### src/rtl/fifo_wr_arbiter.sv
// fifo_wr_arbiter: round-robin burst arbiter sharing one FIFO write port among N_REQ requesters
module fifo_wr_arbiter #(
    parameter int N_REQ     = 4,
    parameter int W_WIDTH   = 32,
    parameter int DEPTH     = 16,
    parameter int BURST_LEN = 4,
    localparam int IW = $clog2(N_REQ),
    localparam int CW = $clog2(DEPTH) + 1,
    localparam int BW = (BURST_LEN > 1) ? $clog2(BURST_LEN) : 1
) (
    input  logic                     clk,
    input  logic                     rst,
    input  logic [N_REQ-1:0]         req,
    input  logic [N_REQ*W_WIDTH-1:0] din_bus,
    output logic [N_REQ-1:0]         gnt,
    output logic [N_REQ-1:0]         ack,
    output logic [IW-1:0]            grant_id,
    output logic                     busy,
    output logic                     fifo_wr_en,
    output logic [W_WIDTH-1:0]       fifo_din,
    input  logic                     fifo_wfull,
    input  logic [CW-1:0]            fifo_cnt
);
    typedef enum logic {IDLE, GRANT} state_t;
    state_t        state;
    logic [IW-1:0] last;
    logic [IW-1:0] win;
    logic [IW-1:0] idx;
    logic [BW-1:0] cnt;
    logic [CW-1:0] free;
    logic          beat;
    logic          room;
    logic          burst_end;
    assign free      = CW'(DEPTH) - fifo_cnt;
    assign room      = free >= CW'(BURST_LEN);
    assign beat      = (state == GRANT) && req[grant_id] && !fifo_wfull;
    assign burst_end = !req[grant_id] || (beat && cnt == BW'(BURST_LEN - 1));
    assign ack       = beat ? (N_REQ'(1) << grant_id) : '0;
    assign fifo_wr_en = beat;
    assign fifo_din  = din_bus[grant_id*W_WIDTH +: W_WIDTH];
    // scan downward so the last hit is the first requester after the rotation pointer
    always_comb begin
        win = last;
        idx = last;
        for (int k = N_REQ; k >= 1; k--) begin
            idx = IW'((int'(last) + k) % N_REQ);
            if (req[idx]) win = idx;
        end
    end
    // two-state burst FSM with registered grant outputs
    always_ff @(posedge clk or posedge rst) begin
        if (rst) begin
            state    <= IDLE;
            gnt      <= '0;
            busy     <= 1'b0;
            grant_id <= '0;
            last     <= IW'(N_REQ - 1);
            cnt      <= '0;
        end else if (state == IDLE) begin
            if (|req && room) begin
                state    <= GRANT;
                gnt      <= N_REQ'(1) << win;
                grant_id <= win;
                busy     <= 1'b1;
                cnt      <= '0;
            end else begin
                gnt <= '0;
            end
        end else if (burst_end) begin
            state <= IDLE;
            gnt   <= '0;
            busy  <= 1'b0;
            last  <= grant_id;
        end else if (beat) begin
            cnt <= cnt + BW'(1);
        end
    end
endmodule
### config.mk
export PLATFORM = ihp-sg13g2
export DESIGN_NAME = fifo_wr_arbiter
export DESIGN_NICKNAME = d
export VERILOG_FILES = /design/src/rtl/fifo_wr_arbiter.sv
export SDC_FILE = /design/constraint.sdc
export NUM_CORES = 1
export LEC_CHECK = 0
export ABC_AREA = 1
export BUFFER_PORTS_ARGS = -buffer_cell sg13g2_buf_4
export CAP_MARGIN = 30
export CORE_ASPECT_RATIO = 1.4
export CORE_MARGIN = 20
export CORE_UTILIZATION = 37
export CTS_CLUSTER_DIAMETER = 40
export CTS_CLUSTER_SIZE = 5
export DETAILED_ROUTE_END_ITERATION = 8
export PLACE_DENSITY = 0.83
export SLEW_MARGIN = 20
export SYNTH_ARGS = -nofsm -noshare
export SYNTH_HDL_FRONTEND = slang
export SYNTH_SLANG_ARGS = --single-unit
### constraint.sdc
create_clock -name clk -period 1 [get_ports clk]
set_input_delay 0.1 -clock clk [delete_from_list [all_inputs] [get_ports clk]]
set_output_delay 0.1 -clock clk [all_outputs]
set_load 0.03 [all_outputs]
==> results of run 1 <==
kinds of logic after synthesis:
kind of cell	Yosys count	share of synthesized area, %
DFF	12	23.59
buffers and inverters	31	8.590
and+or+nand+nor	102	32.69
AOI/OAI and AO/OA	80	33.97
xor gates and xnor gates	2	1.165
timing repair:
item | CTS
gates resized for setup | 58
pin swaps | 4
hold buffers | 0
gates cloned | 0
setup buffers | 9
setup endpoints to repair | 43
cell usage after synthesis (2+ instances only):
master	number
nor3_1	2
a22oi_1	66
a21oi_1	6
dfrbpq_1	12
nand2_2	5
buf_1	12
nor2_1	8
inv_1	16
o21ai_1	7
nand2_1	65
nor2b_1	5
nand3_1	9
nor2_2	6
per-stage QoR:
| stage | area [um^2] | cells | TNS (ns) | setup slack (ns) | utilization, % |
|---|---|---|---|---|---|
| 4_1_cts | 5830 | 445 | -2.359 | -0.08440 | 92.97 |
| 3_5_place_dp | 5352 | 433 | -0.4063 | -0.09485 | 85.36 |
| 3_3_place_gp | 5352 | 433 | 0 | 0.008571 | 85.36 |
| 2_1_floorplan | 2509 | 227 | -0.02944 | -0.02408 | - |
==> flow_summary.ini, run 1 <==
[outcome]
outcome = stopped before the end
stop_stage = global routing
error = [ERROR DPL-0038] Utilization greater than 100%, impossible to legalize

[clocking]
clockRootBuffer = buf_4
cts-buffers-inserted = 3
cts_buffer_depth = 2
clkSinkCount = 12
htreeDepth = 1

[synthesis]
synth_cell_types = 21
synth_top_area_share_pct = 28.73
ys_area_um2 = 2492
ys_seq_area_share_pct = 23.59
synth-warning-count = 1
synth-seq-cells = 12
syn-instance-count = 227
netlist_area_um2 = 2495
synthesis.nets = 367
yosysTopAreaCell = a22oi_1
synth_ff_type = dfrbpq_1
synth_area_leaders = a22oi_1 29%, dfrbpq_1 24%, nand2_1 19%
synth.avg_cell_area_um2 = 10.99

[sta]
worst_path_end_type = sequential cell input
grt-worst-endpoint = gnt[3]$_DFFE_PP0P_/D

[floorplan]
die_h_um = 137.2
fp-row-count = 24
die_w_um = 109.4
start_util_pct = 39.79
io_pins = 184

[grt]
grt_max_degree = 9

[place]
dp_hpwl_um = 12700
gp_congestion = 0.6606
numPortBuffers = 183
==> run 2, diff against run 1 <==
- CORE_AREA: default -> 20 20 111 114
- CORE_ASPECT_RATIO: 1.4 -> default
- CORE_MARGIN: 20 -> default
- CORE_UTILIZATION: 37 -> default
- CTS_CLUSTER_DIAMETER: 40 -> default
- CTS_CLUSTER_SIZE: 5 -> default
- DIE_AREA: default -> 0 0 131 134
- PLACE_DENSITY: 0.83 -> default
- PLACE_DENSITY_LB_ADDON: default -> 0.15
==> flow_summary.ini, run 2 <==
[outcome]
outcome = finished with violations
violations = setup timing

[place]
dp_hpwl_um = 11880
numPortBuffers = 183
dpl_cell_area_um2 = 5358
pre_cts_slack_ns = -0.06729
gp_congestion = 0.6377

[critical_path]
crit_slowest_cell = dfrbpq_2
ff2ff_setup_slack_ns = -0.08
r2r_end = gnt[2]
worst_r2r_path_depth = 10
path_cells = buf_1, nor2b_2, buf_8, buf_16, a22oi_1, nand2_1, buf_8
critPathKind = register to output pin
crit_top_cell = buf_8
cpPeakStageDelay_ns = 0.22
crit_arrival_ns = 1.02
worstPathMaxFanout = 8
reg2reg_from = grant_id[0]
cp.required_ns = 0.90
start_kind = register
crit_path_end_kind = output pin

[sta]
setup_viol = 46
drv_fanout = 0
finalHoldViolations = 0
rsz0062_at_grt = true
tightest_slew_ns = 0.1958
period_minus_slack_ns = 1.119
timing.max_slew.rel_slack_pct = 92.19
worst_slack_ns = -0.1187
fin_setup_tns_ns = -2.831
finClkSkew_ns = 0.0009854
fin_crit_sh_pct = 111.9
slew_violations = 0
whs_ns = 0.2852
fmax_ghz = 0.8939

[cells_and_area]
final_util_pct = 74.52
layout-drive-gt1-share_pct = 59.05
largest_reg_flops = 4
final_cell_mix = 177 x buf_4, 66 x a22oi_1, 45 x nand2_1
layout_commonest_cell = buf_4
diodes = 0
final_area_um2 = 6133
nFillCells = 399
regMostFlops = gnt
layout-area-overhead-vs-synth_pct = 145.8
nets = 584

[grt]
grt_overflow_total = 0
antenna_found_initial = 0
grt_max_degree = 9
grt.total_usage_pct = 10.52
first_global_vias = 2404
grt_pass1_wl_um = 19810

[clocking]
htreeDepth = 1
cts_buffer_depth = 2
cts_hold_buf = 0
clock_latency_ns = 0.17
clkSinkCount = 12
cts_tree = built
clockRootBuffer = buf_4
clk_pin_slew_ns = 0.04
cts-buffers-inserted = 3

[floorplan]
die_w_um = 131
coreArea_um2 = 8230
start_util_pct = 30.31
io_pins = 184
die_area_um2 = 17550
die_h_um = 134
fp-row-count = 24
tapCellCount = 0

[synthesis]
ys_area_um2 = 2492
synthesis.nets = 367
synth_ff_type = dfrbpq_1
ys_seq_area_share_pct = 23.59
synth-warning-count = 1
yosysTopAreaCell = a22oi_1
netlist_area_um2 = 2495
synth-seq-cells = 12
synth_cell_types = 21
yosys-top-cells-count = 66 x a22oi_1, 65 x nand2_1, 16 x inv_1
synth_top_area_share_pct = 28.73
synth.avg_cell_area_um2 = 10.99
synth_area_leaders = a22oi_1 29%, dfrbpq_1 24%, nand2_1 19%
syn-instance-count = 227
synth_most_common_cell = a22oi_1

[route]
vias_per_cell = 5.588
num_vias = 2470
drcViolationCount = 0
drt-metal2-wl_um = 7725
drtPass1Iterations = 4
metal4_length_um = 353
dr_wl_metal3_um = 5829
wl_per_cell_um = 31.49
drt_wl_total_um = 13920
top_layer = Metal5
drt_iter0_drc = 133
postRouteAntennaNets = 0

[pwr]
cellPowerDensity_nw_per_um2 = 1260
power_leakage_nw = 210.3
max-vdd-ir-drop_uv = 18950

[worst_hold_path]
hp-class = input pin to async pin

[job]
cap_violations = 0
==> run 2: cell counts after synthesis <==
No cell type changed its count.
==> run 2: worst max-delay path: cells and delay by family, from the launching register on <==
kind / cells / cell delay [ns]
AOI/OAI and AO/OA: 1 / 0.11
buffers and inverters: 4 / 0.37
DFF: 1 / 0.22
and+or+nand+nor: 2 / 0.14
==> run 2: cell type report <==
cell class | count | area (um^2) | share of cell area, %
Timing Repair Buffer | 226 | 3600 | 58.70
Inverter | 17 | 107.1 | 1.746
Clock buffer | 3 | 43.55 | 0.7101
Sequential cell | 12 | 593.3 | 9.675
Multi-Input combinational cell | 184 | 1789 | 29.17
==> run 2: power breakdown <==
part           switching [mW]  total (mW)  internal, mW
Sequential              0.130        1.06         0.927
Clock                   0.102       0.212         0.110
Combinational            3.15        6.46          3.31
Total                    3.38        7.73          4.35
==> run 2: layer usage <==
| metal | track usage [%] | vias to the layer above |
|---|---|---|
| Metal5 | 0 | - |
| Metal4 | 0.2197 | 4 |
| Metal3 | 15.20 | 72 |
| Metal2 | 28.62 | 1137 |
| Metal1 | - | 1257 |
==> run 2: worst max path at each step <==
stage                      from      endpoint  slack, ns  cells past startpoint
floorplan           grant_id[1]        cnt[1]      -0.02                     10
detailed placement  grant_id[0]   fifo_din[9]      -0.07                      8
CTS                 grant_id[0]   fifo_din[1]      -0.08                      7
global route        grant_id[0]  fifo_din[10]      -0.18                      7
finish              grant_id[0]   fifo_din[1]      -0.12                      7
global placement        last[0]        gnt[2]       0.01                     11
==> run 2: stage by stage <==
step | instances | power [mW]
5_1_grt | 442 | 8.133
3_5_place_dp | 431 | 5.932
4_1_cts | 439 | 7.288
2_1_floorplan | 227 | 3.654
3_3_place_gp | 430 | 5.857
6_report | 442 | 7.729
==> run 2: repair_timing <==
action / in CTS / in global routing
gates resized for setup: 76 / 25
setup buffers: 5 / 3
endpoints found under the hold margin: 0 / 0
endpoints found under the setup margin: 43 / 48
pin swaps: 11 / 11
==> run 2: cell families after synthesis <==
group / Yosys count / share of synthesized area [%]
buffers and inverters: 31 / 8.590
xor gates and xnor gates: 2 / 1.165
and+or+nand+nor: 102 / 32.69
AOI/OAI and AO/OA: 80 / 33.97
DFF: 12 / 23.59
Power figures use the tool's default switching activity.
==> run 3, diff against run 2 <==
- SLEW_MARGIN: 20 -> 0
- clock period: 1 -> 0.9 ns (I/O delays scaled with it)
==> flow_summary.ini, run 3 (synthesized netlist as in run 2, its figures left out) <==
[outcome]
outcome = finished with violations
violations = setup timing

[critical_path]
path_buf_inv = 4
crit_slowest_cell = dfrbpq_2
cp.required_ns = 0.81
crit_start = grant_id[0]
crit_path_end_kind = output pin
crit_top_cell = buf_8
cpPeakStageDelay_ns = 0.22
path_depth = 7
start_kind = register
worst_r2r_path_depth = 10
critPathKind = register to output pin
worstPathMaxFanout = 8
crit_arrival_ns = 1.03
reg2reg_from = last[0]
path_cells = buf_1, nor2b_2, buf_8, buf_8, a22oi_1, nand2_2, buf_8
crit_family = buffers and inverters

[route]
drt-metal2-wl_um = 7530
drtPass1Iterations = 4
num_vias = 2506
drcViolationCount = 0
drt_iter0_drc = 127
metal4_length_um = 420
postRouteAntennaNets = 0
dr_wl_metal3_um = 5749
wl_per_cell_um = 30.65
drt_wl_total_um = 13700
vias_per_cell = 5.606

[place]
numPortBuffers = 183
dpl_cell_area_um2 = 5603
dp_hpwl_um = 12050
gp_congestion = 0.6388

[floorplan]
die_w_um = 131
coreArea_um2 = 8230
io_pins = 184
tapCellCount = 0
die_h_um = 134
die_area_um2 = 17550
start_util_pct = 30.31
fp-row-count = 24

[pwr]
finalPower_mw = 8.407
cellPowerDensity_nw_per_um2 = 1378
power_leakage_nw = 209.4
p_int_mw = 4.583
p_clk_share_pct = 2.7
seqPwrFrac_pct = 13.8
switchingPower_mw = 3.824
comb_power_share_pct = 83.4
max-vdd-ir-drop_uv = 35830
p_sw_share_pct = 45.48

[clocking]
clk_pin_slew_ns = 0.04
clockRootBuffer = buf_4
cts_buffer_depth = 2
cts-buffers-inserted = 3
cts_hold_buf = 0
htreeDepth = 1
cts_tree = built
clock_latency_ns = 0.17
clkSinkCount = 12

[sta]
worst_slack_ns = -0.2244
whs_ns = 0.2480
tightest_slew_ns = 0.2284
finClkSkew_ns = 0.001682
slew_violations = 0
drv_fanout = 0
period_minus_slack_ns = 1.124
timing.max_slew.rel_slack_pct = 90.89
fmax_ghz = 0.8894
rsz0062_at_grt = true
setup_viol = 49
fin_crit_sh_pct = 124.9
fin_setup_tns_ns = -7.419
finalHoldViolations = 0

[worst_hold_path]
hp-class = input pin to async pin

[cells_and_area]
layout-drive-gt1-share_pct = 63.98
largest_reg_flops = 4
nFillCells = 390
final_cell_mix = 183 x buf_4, 66 x a22oi_1, 49 x nand2_2
final_util_pct = 74.14
layout_commonest_cell = buf_4
regMostFlops = gnt
final_area_um2 = 6102
nets = 589
diodes = 0
layout-area-overhead-vs-synth_pct = 144.6

[grt]
grt_pass1_wl_um = 19280
grt.total_usage_pct = 10.23
grt_max_degree = 9
antenna_found_initial = 0
grt_overflow_total = 0
first_global_vias = 2393

[job]
cap_violations = 0
==> run 3: cell count changes in the layout (fill, tap and decap cells not counted), sizes merged <==
cell	previous run	this run
buf	229	234
==> run 3: power by group through the flow <==
| stage | Sequential, mW | Combinational [mW] | Clock, mW |
|---|---|---|---|
| 2_1_floorplan | 1.23 | 3.05 | 0 |
| 6_report | 1.16 | 7.01 | 0.231 |
| 3_5_place_dp | 1.15 | 5.92 | 0 |
| 3_3_place_gp | 1.14 | 5.82 | 0 |
| 5_1_grt | 1.18 | 7.40 | 0.253 |
| 4_1_cts | 1.14 | 6.66 | 0.236 |
==> run 3: through the flow <==
stage,instances,worst slack (ns)
after floorplan,227,-0.1241
after global placement,440,-0.07804
after detailed placement,440,-0.1511
after CTS,446,-0.1750
after global routing,447,-0.2875
final,447,-0.2244
==> run 3: area by class of cell <==
class,instances,area [um^2],share of cell area (%)
clock buffers,3,43.55,0.7136
flip-flops and latches,12,595.1,9.753
inverters,17,107.1,1.754
repair buffers,231,3471,56.88
multi-input cells,184,1885,30.89
==> run 3: timing repair <==
| item | CTS | global route |
|---|---|---|
| setup buffers | 4 | 1 |
| resized for setup | 38 | 28 |
| pin swaps | 6 | 16 |
| endpoints found under the setup margin | 48 | 49 |
==> run 3: final timing paths <==
path                          endpoint  slack [ns]
setup / recovery           fifo_din[1]       -0.22
hold / removal             grant_id[0]        0.25
setup reg to reg                gnt[1]       -0.20
hold reg to reg                 gnt[3]        0.30
max in group asynchronous        state        0.48
min in group clk                gnt[3]        0.30
==> run 3: metal layers <==
metal / global-route usage [%] / part of all wire, %
Metal2: 27.90 / 55
Metal3: 14.88 / 42
Metal4: 0 / 3.1
Metal5: 0 / 0
==> run 4, diff against run 3 <==
==> constraint.sdc (replaced) <==
create_clock -name clk -period 0.9 [get_ports clk]
set_input_delay 0.045 -clock clk [delete_from_list [all_inputs] [get_ports clk]]
set_output_delay 0.045 -clock clk [all_outputs]
set_load 0.03 [all_outputs]
==> flow_summary.ini, run 4 (synthesized netlist as in run 2, its figures left out) <==
[cells_and_area]
layout-area-overhead-vs-synth_pct = 146.9
diodes = 0
nets = 592
largest_reg_flops = 4
multi_input_area_um2 = 1804
layout_commonest_cell = buf_4
final_cell_mix = 172 x buf_4, 66 x a22oi_1, 48 x nand2_1
regMostFlops = gnt
layout-drive-gt1-share_pct = 58.31
nFillCells = 401
regArea_um2 = 593.3
final_area_um2 = 6160

[clocking]
cts_buffer_depth = 2
clkSinkCount = 12
htreeDepth = 1
cts-buffers-inserted = 3
clk_pin_slew_ns = 0.05
cts_hold_buf = 0
clock_latency_ns = 0.17
cts_tree = built
clockRootBuffer = buf_4

[pwr]
power_leakage_nw = 206.7
cellPowerDensity_nw_per_um2 = 1379
max-vdd-ir-drop_uv = 32300

[route]
postRouteAntennaNets = 0
dr_wl_metal3_um = 5888
drt-metal2-wl_um = 7181
vias_per_cell = 5.619
drt_iter0_drc = 159
drcViolationCount = 0
num_vias = 2534
wl_per_cell_um = 30.87
metal4_length_um = 851
drtPass1Iterations = 4
drt_wl_total_um = 13920

[sta]
setup_viol = 48
finClkSkew_ns = 0.006763
timing.max_slew.rel_slack_pct = 92.07
period_minus_slack_ns = 1.056
rsz0062_at_grt = true
worst_slack_ns = -0.1563
fin_setup_tns_ns = -5.127
fmax_ghz = 0.9467
tightest_slew_ns = 0.1989
finalHoldViolations = 0
fin_crit_sh_pct = 117.4
drv_fanout = 0
slew_violations = 0

[place]
numPortBuffers = 183
dp_hpwl_um = 12080
gp_congestion = 0.6386
dpl_cell_area_um2 = 5465

[grt]
first_global_vias = 2418
grt_use_metal3_pct = 15.52
grt_overflow_total = 0
use_metal4_pct = 0.4120
grt_pass1_wl_um = 19520
antenna_found_initial = 0
grt_max_degree = 9
grt-busiest-layer = Metal2
use_metal2_pct = 27.52
grt.total_usage_pct = 10.42

[outcome]
outcome = finished with violations
violations = setup timing

[floorplan]
tapCellCount = 0
fp-row-count = 24
start_util_pct = 30.31
die_area_um2 = 17550
coreArea_um2 = 8230
die_h_um = 134
io_pins = 184
die_w_um = 131

[critical_path]
worst_r2r_path_depth = 10
crit_slowest_cell = dfrbpq_2
cpPeakStageDelay_ns = 0.21
start_kind = register
worstPathMaxFanout = 8
critPathKind = register to output pin
crit_family = buffers and inverters
path_buf_inv = 4
path_cells = nor2b_2, buf_8, buf_16, buf_8, a22oi_1, nand2_2, buf_8
cp.required_ns = 0.85
crit_path_end_kind = output pin
reg2reg_from = last[0]
path_depth = 7
crit_arrival_ns = 1.01
crit_top_cell = buf_8
crit_start = grant_id[1]

[job]
cap_violations = 0

[worst_hold_path]
hp-class = input pin to async pin
==> run 4: path summary, 6_finish.rpt <==
path	end	slack, ns
worst max-delay path	fifo_din[18]	-0.16
max in group asynchronous	state	0.52
worst min register to register	gnt[3]	0.31
worst max register to register	gnt[2]	-0.14
min in group clk	busy	0.29
worst min-delay path	gnt[0]	0.17
==> run 4: final cells by class <==
type | count | share of cell area (%)
multi-input cells | 184 | 29.28
flip-flops and latches | 12 | 9.632
clock buffers | 4 | 0.8247
inverters | 17 | 1.679
repair buffers | 234 | 58.59
==> run 4: routing by layer <==
layer	vias up	part of all wire, %
Metal1	1272	-
Metal5	-	0
Metal4	0	6.1
Metal2	1167	52
Metal3	95	42
==> run 4: per-stage QoR <==
| step | utilization (%) | power (mW) | instances | hold WS [ns] | setup WS, ns |
|---|---|---|---|---|---|
| 2_1_floorplan | - | 4.065 | 227 | 0.2405 | -0.1241 |
| 4_1_cts | 72.82 | 8.114 | 449 | 0.1726 | -0.1404 |
| 3_5_place_dp | 66.40 | 6.723 | 440 | 0.2815 | -0.1465 |
| 3_3_place_gp | 66.40 | 6.659 | 440 | 0.2806 | -0.08226 |
| 5_1_grt | 74.85 | 8.925 | 451 | 0.1706 | -0.2117 |
| 6_report | 74.85 | 8.492 | 451 | 0.1658 | -0.1563 |
==> run 4: report_power, final <==
part / internal [mW] / switching [mW] / total (mW)
logic: 3.58 / 3.52 / 7.10
clock network: 0.135 / 0.110 / 0.245
registers: 1.03 / 0.121 / 1.15
==> run 4: what timing repair did <==
| item | CTS | global route |
|---|---|---|
| pin swaps | 15 | 13 |
| hold endpoints to repair | 0 | 0 |
| endpoints found under the setup margin | 47 | 49 |
| setup buffers | 6 | 2 |
| resized for setup | 65 | 28 |
